### src/rtl/fetch_unit_pkg.sv
`default_nettype none
// ============================================================================
// Module   : fetch_unit_pkg
// Purpose  : Shared fetch constants, PC alignment helper and fetch FSM states.
// Revision : 1.0
// ============================================================================
package fetch_unit_pkg;

    localparam logic [31:0] PC_INCR          = 32'd4;
    localparam logic [31:0] PC_ALIGN_MASK    = 32'hFFFF_FFFC;
    localparam logic [31:0] DEFAULT_RESET_PC = 32'h0000_0000;

    typedef enum logic [1:0] {
        ST_FETCH = 2'd0,
        ST_HOLD  = 2'd1,
        ST_KILL  = 2'd2
    } fetch_state_t;

    function automatic logic [31:0] align_pc(input logic [31:0] addr);
        return addr & PC_ALIGN_MASK;
    endfunction

endpackage : fetch_unit_pkg
`default_nettype wire

### src/rtl/fetch_wait_counter.sv
`default_nettype none
// ============================================================================
// Module   : fetch_wait_counter
// Purpose  : Saturating imem wait counter with clear and sticky timeout fault.
// Revision : 1.0
// ============================================================================
module fetch_wait_counter #(
    parameter int WAIT_LIMIT = 255
) (
    input  logic clk,
    input  logic rst,
    input  logic i_inc,
    input  logic i_clr,
    output logic o_fault
);

    localparam int CW = $clog2(WAIT_LIMIT + 1);
    localparam logic [CW-1:0] c_limit = CW'(WAIT_LIMIT);

    logic [CW-1:0] r_count;
    logic [CW-1:0] w_count_next;
    logic          r_fault;

    always_comb begin
        w_count_next = r_count;
        if (i_clr) begin
            w_count_next = '0;
        end else if (i_inc && (r_count != c_limit)) begin
            w_count_next = r_count + CW'(1);
        end
    end

    // Fault rises in the same cycle the count first reads WAIT_LIMIT.
    always_ff @(posedge clk) begin
        if (rst) begin
            r_count <= '0;
            r_fault <= 1'b0;
        end else begin
            r_count <= w_count_next;
            if (w_count_next == c_limit) begin
                r_fault <= 1'b1;
            end
        end
    end

    assign o_fault = r_fault;

endmodule : fetch_wait_counter
`default_nettype wire

### src/rtl/fetch_unit.sv
`default_nettype none
// ============================================================================
// Module   : fetch_unit
// Purpose  : Instruction fetch stage: owns the PC, reads imem, hands {pc,inst}
//            to decode and handles redirects including in-flight squash.
// Revision : 1.0
// ============================================================================
module fetch_unit
    import fetch_unit_pkg::*;
#(
    parameter logic [31:0] RESET_PC   = DEFAULT_RESET_PC,
    parameter int          WAIT_LIMIT = 255
) (
    input  logic        clk,
    input  logic        reset,
    output logic        imem_req,
    output logic [31:0] imem_addr,
    input  logic        imem_ack,
    input  logic [31:0] imem_rdata,
    output logic [31:0] pc,
    output logic [31:0] inst,
    output logic        inst_valid,
    input  logic        inst_ready,
    input  logic [31:0] pc_next,
    input  logic        redirect,
    input  logic [31:0] redirect_pc,
    output logic        fault
);

    fetch_state_t r_state;
    logic [31:0]  r_pc;
    logic [31:0]  r_req_addr;
    logic [31:0]  r_inst;
    logic         r_inst_valid;
    logic         r_imem_req;
    logic         r_kill;

    logic [31:0]  w_redirect_pc;
    logic [31:0]  w_pc_next;
    logic         w_wait_inc;
    logic         w_wait_clr;

    assign w_redirect_pc = align_pc(redirect_pc);
    assign w_pc_next     = align_pc(pc_next);

    // A raised request can't be withdrawn, so imem_addr comes from its own
    // latch and stays on the stale address while a squash is in progress.
    always_ff @(posedge clk) begin
        if (reset) begin
            r_state      <= ST_FETCH;
            r_pc         <= RESET_PC;
            r_req_addr   <= RESET_PC;
            r_inst       <= 32'h0;
            r_inst_valid <= 1'b0;
            r_imem_req   <= 1'b0;
            r_kill       <= 1'b0;
        end else begin
            case (r_state)
                ST_FETCH: begin
                    if (!r_imem_req) begin
                        r_imem_req <= 1'b1;
                        if (redirect) begin
                            r_pc       <= w_redirect_pc;
                            r_req_addr <= w_redirect_pc;
                        end else begin
                            r_req_addr <= r_pc;
                        end
                    end else if (imem_ack) begin
                        r_imem_req <= 1'b0;
                        if (redirect) begin
                            r_pc <= w_redirect_pc;
                        end else begin
                            r_inst       <= imem_rdata;
                            r_inst_valid <= 1'b1;
                            r_state      <= ST_HOLD;
                        end
                    end else if (redirect) begin
                        r_pc    <= w_redirect_pc;
                        r_kill  <= 1'b1;
                        r_state <= ST_KILL;
                    end
                end

                ST_HOLD: begin
                    if (redirect) begin
                        r_inst_valid <= 1'b0;
                        r_pc         <= w_redirect_pc;
                        r_req_addr   <= w_redirect_pc;
                        r_imem_req   <= 1'b1;
                        r_state      <= ST_FETCH;
                    end else if (inst_ready) begin
                        r_inst_valid <= 1'b0;
                        r_pc         <= w_pc_next;
                        r_req_addr   <= w_pc_next;
                        r_imem_req   <= 1'b1;
                        r_state      <= ST_FETCH;
                    end
                end

                ST_KILL: begin
                    if (redirect) begin
                        r_pc <= w_redirect_pc;
                    end
                    if (imem_ack && r_kill) begin
                        r_kill     <= 1'b0;
                        r_imem_req <= 1'b0;
                        r_state    <= ST_FETCH;
                    end
                end

                default: begin
                    r_state    <= ST_FETCH;
                    r_imem_req <= 1'b0;
                    r_kill     <= 1'b0;
                end
            endcase
        end
    end

    assign w_wait_inc = r_imem_req & ~imem_ack;
    assign w_wait_clr = r_imem_req & imem_ack;

    fetch_wait_counter #(
        .WAIT_LIMIT (WAIT_LIMIT)
    ) u_wait_counter (
        .clk     (clk),
        .rst     (reset),
        .i_inc   (w_wait_inc),
        .i_clr   (w_wait_clr),
        .o_fault (fault)
    );

    assign imem_req   = r_imem_req;
    assign imem_addr  = r_req_addr;
    assign pc         = r_pc;
    assign inst       = r_inst;
    assign inst_valid = r_inst_valid;

endmodule : fetch_unit
`default_nettype wire

### config.mk
export PLATFORM = ihp-sg13g2
export DESIGN_NAME = fetch_unit
export DESIGN_NICKNAME = d
export VERILOG_FILES = /design/src/rtl/fetch_unit_pkg.sv /design/src/rtl/fetch_wait_counter.sv /design/src/rtl/fetch_unit.sv
export SDC_FILE = /design/constraint.sdc
export NUM_CORES = 1
export LEC_CHECK = 0
export ABC_AREA = 1
export BUFFER_PORTS_ARGS = -buffer_cell sg13g2_buf_1
export CAP_MARGIN = 40
export CELL_PAD_IN_SITES_DETAIL_PLACEMENT = 2
export CELL_PAD_IN_SITES_GLOBAL_PLACEMENT = 2
export CORE_AREA = 20 20 193 196
export CTS_CLUSTER_DIAMETER = 30
export CTS_CLUSTER_SIZE = 5
export DETAILED_ROUTE_END_ITERATION = 10
export DIE_AREA = 0 0 213 216
export PLACE_DENSITY_LB_ADDON = 0.1
export SLEW_MARGIN = 20
export SYNTH_ARGS = -nofsm -noshare
export SYNTH_HDL_FRONTEND = slang
export SYNTH_SLANG_ARGS = --single-unit
export TNS_END_PERCENT = 30
### constraint.sdc
create_clock -name clk -period 1.4 [get_ports clk]
set_clock_uncertainty 0.15 [all_clocks]
set_input_delay 0.28 -clock clk [delete_from_list [all_inputs] [get_ports clk]]
set_output_delay 0.28 -clock clk [all_outputs]
set_load 0.05 [all_outputs]
==> out/qor.txt, run 1 <==
==================================================================================================
Outcome ............................................................................. complete, but fails checks
Violated checks ..................................................................... max-fanout violations
Kind of critical path ............................................................... flip-flop to flip-flop
Startpoint type of the worst setup path .............................................    flip-flop
Top achievable clock speed ..........................................................    0.772 GHz
Transition time at the pin with the least slew margin ...............................     0.262 ns
Setup TNS after final layout ........................................................         0 ns
Slew Viols, Final ...................................................................            0
DRC viols ...........................................................................            0
Placed cell count ...................................................................          925
Number of top-level pins ............................................................          200
Final design instance area without fill .............................................    12800 um2
Clk network pwr share ...............................................................        0.307
Number of levels the H-tree was split into ..........................................            4
Count of mapped cells out of synthesis ..............................................          585
DR WL Metal3 ........................................................................      11.3 mm
CTS Buffer Depth ....................................................................            2
Worst skew pair latency .............................................................      0.30 ns
TritonCTS clock tree ................................................................        built
Hold Path Cell Cnt ..................................................................            3
Maxcap violations ...................................................................            0
Global-route wire length before repair ..............................................      40.2 mm
Vertical die dimension ..............................................................       216 um
Internal portion of total power .....................................................      6.62 mW
Last weighted congestion value of the routability-driven placer .....................        0.559
Worst path cell trace ............................................................... inv_1 > nor2_2 > buf_8 > buf_1 > a21oi_1 > o21ai_1 > o21ai_1 > a21oi_1
Half-perimeter wire length of the detailed placement result .........................      22.3 mm
Proportion of layout cells with a drive suffix above 1 ..............................       0.0698
Register-to-Register Path Depth .....................................................            8
Total of flip-flops plus latches after synthesis ....................................          110
Worst setup slack for register-to-register paths ....................................      0.10 ns
Number of antenna violations at the first check in global routing ...................            0
Final setup violation count .........................................................            0
Metal2 routed wirelength after detailed routing .....................................      15.2 mm
Leading cell type in the layout, fill and taps excluded ............................. sg13g2_buf_1
Vias in the first global route ......................................................         5554
Mapped Avg Cell Area ................................................................     16.1 um2
Yosys cell types ....................................................................           26
Max-Slew Margin vs Limit ............................................................        0.896
DR pass1 iterations .................................................................            4
Cell taking the most area after synthesis ........................................... sg13g2_dfrbpq_1
Final period util ...................................................................        0.925
Largest cells by area after synthesis ............................................... sg13g2_dfrbpq_1, sg13g2_o21ai_1, sg13g2_a21oi_1, sg13g2_inv_1, sg13g2_buf_1
Worst Hold Margin ...................................................................    0.0352 ns
CP peak stage delay .................................................................      0.20 ns
Post-layout nets ....................................................................         1047
Final-layout fill cell count ........................................................         2026
Cell at the root of the clock tree .................................................. sg13g2_buf_8
Routed Antenna Nets .................................................................            0
Max-fanout violation count ..........................................................            1
WL final ............................................................................      26.6 mm
RSZ-0062 raised after global routing ................................................         true
Metal4 routed wirelength ............................................................        86 um
Total power density per cell area ...................................................   666 nW/um2
Die ar. .............................................................................    46000 um2
Kind of end point of the critical path ..............................................    flip-flop
Inserted tap cell count .............................................................            0
Post-DP Area ........................................................................    12000 um2
Number of warnings issued by yosys ..................................................            1
Fin cells ...........................................................................          946
Leakage power summed over all cells .................................................      1070 nW
Vias ................................................................................         4985
Vias per cell .......................................................................         5.27
Endpoint required time on the critical path .........................................      1.42 ns
Most frequent cells in the layout ................................................... sg13g2_buf_1, sg13g2_o21ai_1, sg13g2_a21oi_1
Post-detailed-route wirelength per cell .............................................      28.1 um
Total power consumption of the routed design ........................................      8.52 mW
Width of the chip ...................................................................       213 um
Comb pwr share ......................................................................        0.143
Number of DRC violations after detailed-routing iteration 0 .........................          148
Fin crit period .....................................................................      1.30 ns
Synth Cell Area .....................................................................     9430 um2
Antenna cells .......................................................................            0
Final count of hold timing violations ...............................................            0
Sequential Power Share ..............................................................        0.550
Slowest cell on the critical path ................................................... sg13g2_dfrbpq_1
GRT Overall Usage ...................................................................       0.0772
Signal arrival time at the worst endpoint ...........................................      1.32 ns
Share of Yosys cell area claimed by the top area cell type ..........................        0.571
Largest fanout on the critical path .................................................            8
Initial core utilization ............................................................        0.321
Share of total power consumed by net switching ......................................        0.222
Highest ir drop seen on vdd .........................................................      5.86 mV
Cts bufs inserted ...................................................................           17
Sink count of the clock tree ........................................................          110
Worst hold-check path type .......................................................... input port to flip-flop
# rows ..............................................................................           45
Signed area change from the synthesized netlist to the final layout .................        35.7%
Net switching power .................................................................      1.89 mW
Sequential area share after synthesis ...............................................        0.571
Core area ...........................................................................    29400 um2
Port Buf Inserts ....................................................................          195
Pin count of the biggest net entering global routing ................................           17
Clock transition time at the flip-flop clock pins of the worst setup and hold paths .      0.03 ns
Congestion Overflow GR ..............................................................            0
==================================================================================================
[sequential cells by signal, indices dropped and copies added (netlist names)]
| name | cells |
|---|---|
| r_kill | 1 |
| inst | 32 |
| u_wait_counter.o_fault | 1 |
| imem_req | 1 |
| u_wait_counter.r_count | 8 |
| pc | 32 |
| inst_valid | 1 |
| r_state | 2 |
| imem_addr | 32 |
[synthesized netlist by cell type]
| master | instances |
|---|---|
| sg13g2_nor3_1 | 2 |
| sg13g2_inv_1 | 77 |
| sg13g2_buf_4 | 3 |
| sg13g2_nor2_1 | 7 |
| sg13g2_buf_2 | 15 |
| sg13g2_tiehi | 1 |
| sg13g2_and2_1 | 3 |
| sg13g2_inv_4 | 1 |
| sg13g2_nand2_2 | 1 |
| sg13g2_nand2_1 | 15 |
| sg13g2_nand2b_1 | 3 |
| sg13g2_nand2b_2 | 1 |
| sg13g2_buf_1 | 27 |
| sg13g2_xor2_1 | 1 |
| sg13g2_nand4_1 | 2 |
| sg13g2_and3_1 | 1 |
| sg13g2_nor2b_1 | 6 |
| sg13g2_a21oi_1 | 133 |
| sg13g2_xnor2_1 | 1 |
| sg13g2_nor2b_2 | 1 |
| sg13g2_o21ai_1 | 157 |
| sg13g2_a221oi_1 | 1 |
| sg13g2_buf_8 | 3 |
| sg13g2_nor2_2 | 3 |
| sg13g2_nand3_1 | 10 |
| sg13g2_dfrbpq_1 | 110 |
[metal layers]
metal | part of all wire | track usage | up-vias
Metal1 | - | - | 2683
Metal2 | 0.57 | 0.201 | 2284
Metal3 | 0.43 | 0.117 | 18
Metal4 | 0.0032 | 0 | 0
Metal5 | 0 | 0 | -
[stage by stage]
step                utilization  setup slack [ns]
floorplan                     -            0.0611
global placement          0.408          -0.00808
detailed placement        0.408           -0.0466
CTS                       0.434            0.0594
global route              0.435          -0.00505
finish                    0.435             0.104
[kinds of logic (layout without fill, tap and decap cells)]
| kind of cell | Yosys count | count (layout) | synth area share |
|---|---|---|---|
| buffers and inverters | 126 | 378 | 0.0929 |
| AND/OR/NAND/NOR | 55 | 55 | 0.0512 |
| flip-flops | 110 | 110 | 0.571 |
| AO/OA/AOI/OAI | 291 | 291 | 0.281 |
| other | 1 | 110 | 0.000770 |
| XOR/XNOR | 2 | 2 | 0.00308 |
[worst max-delay path: cells and delay by family (launching register included)]
family                 cells  cell delay [ns]
flip-flops                 1             0.20
AND/OR/NAND/NOR            1             0.10
AO/OA/AOI/OAI              4             0.38
buffers and inverters      3             0.33
[cell type report]
type / instances / area [um2] / area share
clock buffer: 17 / 749 / 0.0586
clock inverter: 2 / 10.9 / 0.000851
inverter: 78 / 430 / 0.0336
multi-input combinational: 348 / 3160 / 0.247
sequential: 110 / 5390 / 0.421
tie: 110 / 798 / 0.0624
timing repair buffer: 281 / 2250 / 0.176
[path summary, 6_finish.rpt]
check / start / end
hold / removal: imem_rdata[29] / inst[29]
hold reg to reg: inst[16] / inst[16]
setup reg to reg: r_state[0] / pc[20]
setup / recovery: r_state[0] / pc[20]
[power groups by stage]
stage	Clock, mW	Combinational, mW	Sequential (mW)
after global routing	2.80	1.32	4.71
after detailed placement	0	1.22	4.73
after CTS	2.69	1.22	4.69
after global placement	0	1.18	4.72
final	2.61	1.21	4.69
after floorplan	0	0.397	5.10
[what timing repair did]
item	CTS	global route
resized for setup	2	4
setup buffers	0	2
setup endpoints to repair	12	28
hold buffers	0	0
pin swaps	0	3
Power figures use the tool's default switching activity.
==> inputs of run 2 (changes only) <==
--- a/config.mk
+++ b/config.mk
@@ -15,7 +15,7 @@
 export CTS_CLUSTER_SIZE = 5
 export DETAILED_ROUTE_END_ITERATION = 10
 export DIE_AREA = 0 0 213 216
-export PLACE_DENSITY_LB_ADDON = 0.1
+export PLACE_DENSITY_LB_ADDON = 0.2
 export SLEW_MARGIN = 20
 export SYNTH_ARGS = -nofsm -noshare
 export SYNTH_HDL_FRONTEND = slang
==> run 2 against run 1 <==
The flow still finishes with violations (max-fanout violations). Core utilization rose by 1.2 points. Register-to-register slack got worse by 0.02 ns. Clock-buffer cell count unchanged. Total power rose by 0.20%. First-iteration DRC count up 43%. Die area stayed put. Non-clock buffer count increased by 18. Critical path type unchanged. Critical endpoint is now u_wait_counter.o_fault.
==> out/qor.txt, run 2 (synthesis results as in run 1) <==
==================================================================================================
Outcome ............................................................................. complete, but fails checks   unchanged
Violated checks ..................................................................... max-fanout violations   unchanged
Signed area change from the synthesized netlist to the final layout .................        39.4%   was 35.7%
Hold Path Cell Cnt ..................................................................            3   unchanged
Final core utilization ..............................................................        0.447   was 0.435
Cell at the root of the clock tree .................................................. sg13g2_buf_8   unchanged
Worst hold path endpoint ............................................................     inst[22]   was inst[29]
Worst setup slack for register-to-register paths ....................................      0.09 ns   was 0.10 ns
Transition time at the pin with the least slew margin ...............................     0.277 ns   was 0.262 ns
Max-Slew Margin vs Limit ............................................................        0.889   was 0.896
Register-to-Register Path Depth .....................................................            9   was 8
Startpoint type of the worst setup path .............................................    flip-flop   unchanged
Total power density per cell area ...................................................   649 nW/um2   was 666 nW/um2
Vias ................................................................................         5104   was 4985
Worst path cell trace ............................................................... inv_4 > nor2_2 > nand4_1 > nand2b_1 > nand2b_2 > nand3_1 > nor2_2 > nor2b_1 > nor2b_2   was inv_1 > nor2_2 > buf_8 > buf_1 > a21oi_1 > o21ai_1 > o21ai_1 > a21oi_1
Number of levels the H-tree was split into ..........................................            4   unchanged
Final count of hold timing violations ...............................................            0   unchanged
Number of antenna violations at the first check in global routing ...................            0   unchanged
Port Buf Inserts ....................................................................          195   unchanged
Startpoint of the worst-slack reg-to-reg timing path ................................     imem_req   was r_state[0]
CP peak stage delay .................................................................      0.24 ns   was 0.20 ns
Max-fanout violation count ..........................................................            1   unchanged
DRC viols ...........................................................................            0   unchanged
Vias per cell .......................................................................         5.29   was 5.27
Total power consumption of the routed design ........................................      8.53 mW   was 8.52 mW
Reg-to-reg critical path endpoint ................................................... u_wait_counter.o_fault   was pc[20]
Setup TNS after final layout ........................................................         0 ns   unchanged
Final setup violation count .........................................................            0   unchanged
Largest fanout on the critical path .................................................            7   was 8
# rows ..............................................................................           45   unchanged
WL final ............................................................................      27.1 mm   was 26.6 mm
Proportion of layout cells with a drive suffix above 1 ..............................       0.0726   was 0.0698
Leakage power summed over all cells .................................................      1060 nW   was 1070 nW
Core area ...........................................................................    29400 um2   unchanged
Signal arrival time at the worst endpoint ...........................................      1.35 ns   was 1.32 ns
Post-detailed-route wirelength per cell .............................................      28.1 um   about the same
DR pass1 iterations .................................................................            4   unchanged
Hold Startpoint ..................................................................... imem_rdata[22]   was imem_rdata[29]
Slew Viols, Final ...................................................................            0   unchanged
GRT Overall Usage ...................................................................       0.0791   was 0.0772
RSZ-0062 raised after global routing ................................................         true   unchanged
Global-route wire length before repair ..............................................      41.4 mm   was 40.2 mm
Top achievable clock speed ..........................................................    0.761 GHz   was 0.772 GHz
Width of the chip ...................................................................       213 um   unchanged
Last weighted congestion value of the routability-driven placer .....................        0.566   was 0.559
Initial core utilization ............................................................        0.321   unchanged
Inserted tap cell count .............................................................            0   unchanged
Clock transition time at the flip-flop clock pins of the worst setup and hold paths .      0.03 ns   about the same
Endpoint required time on the critical path .........................................      1.43 ns   was 1.42 ns
DR WL Metal3 ........................................................................      11.4 mm   was 11.3 mm
Pin count of the biggest net entering global routing ................................           17   unchanged
Congestion Overflow GR ..............................................................            0   unchanged
Metal4 routed wirelength ............................................................       157 um   was 86 um
Final-layout fill cell count ........................................................         1994   was 2026
TritonCTS clock tree ................................................................        built   unchanged
Most frequent cells in the layout ................................................... sg13g2_buf_1, sg13g2_o21ai_1, sg13g2_a21oi_1   unchanged
Sink count of the clock tree ........................................................          110   unchanged
Antenna cells .......................................................................            0   unchanged
Half-perimeter wire length of the detailed placement result .........................      22.6 mm   was 22.3 mm
Routed Antenna Nets .................................................................            0   unchanged
Slowest cell on the critical path ................................................... sg13g2_nand4_1   was sg13g2_dfrbpq_1
Fin crit period .....................................................................      1.31 ns   was 1.30 ns
Die ar. .............................................................................    46000 um2   unchanged
Kind of end point of the critical path ..............................................    flip-flop   unchanged
Maxcap violations ...................................................................            0   unchanged
Leading cell type in the layout, fill and taps excluded ............................. sg13g2_buf_1   unchanged
Vertical die dimension ..............................................................       216 um   unchanged
Vias in the first global route ......................................................         5674   was 5554
Kind of critical path ............................................................... flip-flop to flip-flop   unchanged
CTS Buffer Depth ....................................................................            2   unchanged
Worst hold-check path type .......................................................... input port to flip-flop   unchanged
Most frequent cell on the critical path ............................................. sg13g2_nor2_2
Worst skew pair latency .............................................................      0.30 ns   about the same
Final period util ...................................................................        0.939   was 0.925
Metal2 routed wirelength after detailed routing .....................................      15.6 mm   was 15.2 mm
Post-layout nets ....................................................................         1065   was 1047
Highest routed metal layer ..........................................................       Metal4   unchanged
Highest ir drop seen on vdd .........................................................      9.91 mV   was 5.86 mV
Number of DRC violations after detailed-routing iteration 0 .........................          211   was 148
Number of top-level pins ............................................................          200   unchanged
Cts bufs inserted ...................................................................           17   unchanged
==================================================================================================
## run 2: changes by cell type in the layout (fill, tap and decap cells not counted), sizes merged
cell	previous run	this run
dlygate4sd3	0	7
buf	298	309
## run 2: cell type report
| cell class | instances | area, um2 | share of cell area |
|---|---|---|---|
| Tie cell | 110 | 798 | 0.0607 |
| Clock inverter | 2 | 10.9 | 0.000828 |
| Timing Repair Buffer | 299 | 2600 | 0.198 |
| Multi-Input combinational cell | 348 | 3160 | 0.241 |
| Clock buffer | 17 | 749 | 0.0570 |
| Inverter | 78 | 430 | 0.0327 |
| Sequential cell | 110 | 5390 | 0.410 |
## run 2: what timing repair did
| item | CTS | global route |
|---|---|---|
| gates resized for setup | 0 | 5 |
| endpoints found under the hold margin | 7 | 0 |
| setup buffers | 0 | 4 |
| setup endpoints to repair | 0 | 34 |
| hold buffers | 7 | 0 |
## run 2: worst max-delay path by stage
stage,cells after the start,endpoint,start,slack (ns)
4_1_cts,8,imem_addr[12],r_state[0],0.004
3_3_place_gp,8,imem_addr[12],redirect,-0.01
3_5_place_dp,8,imem_addr[12],redirect,-0.08
5_1_grt,8,u_wait_counter.o_fault,imem_req,-0.02
6_report,9,u_wait_counter.o_fault,imem_req,0.09
2_1_floorplan,9,u_wait_counter.o_fault,imem_req,0.06
## run 2: report_power, final
part	switching, mW	internal, mW	total (mW)
logic	0.893	0.340	1.23
registers	0.110	4.58	4.69
clock network	0.897	1.72	2.61
total	1.90	6.63	8.53
## run 2: worst max-delay path, delay by kind of cell (launching register included)
family / cells / cell delay (ns)
buf+inv: 1 / 0.04
simple gates: 8 / 0.79
flops: 1 / 0.23
## run 2: metal layers
metal   track usage  vias to the layer above
Metal1            -                     2713
Metal2        0.208                     2359
Metal4            0                        0
Metal3        0.118                       32
Metal5            0                        -
## run 2: metrics by stage
stage                     setup slack [ns]  std cells  instance area (um2)  hold WS [ns]
after global routing               -0.0204        964                13100        0.0223
after floorplan                     0.0611        694                10200         0.128
after detailed placement           -0.0774        934                12200         0.127
after CTS                          0.00431        960                13100      0.000201
after global placement             -0.0124        934                12200         0.124
final                               0.0860        964                13100        0.0321
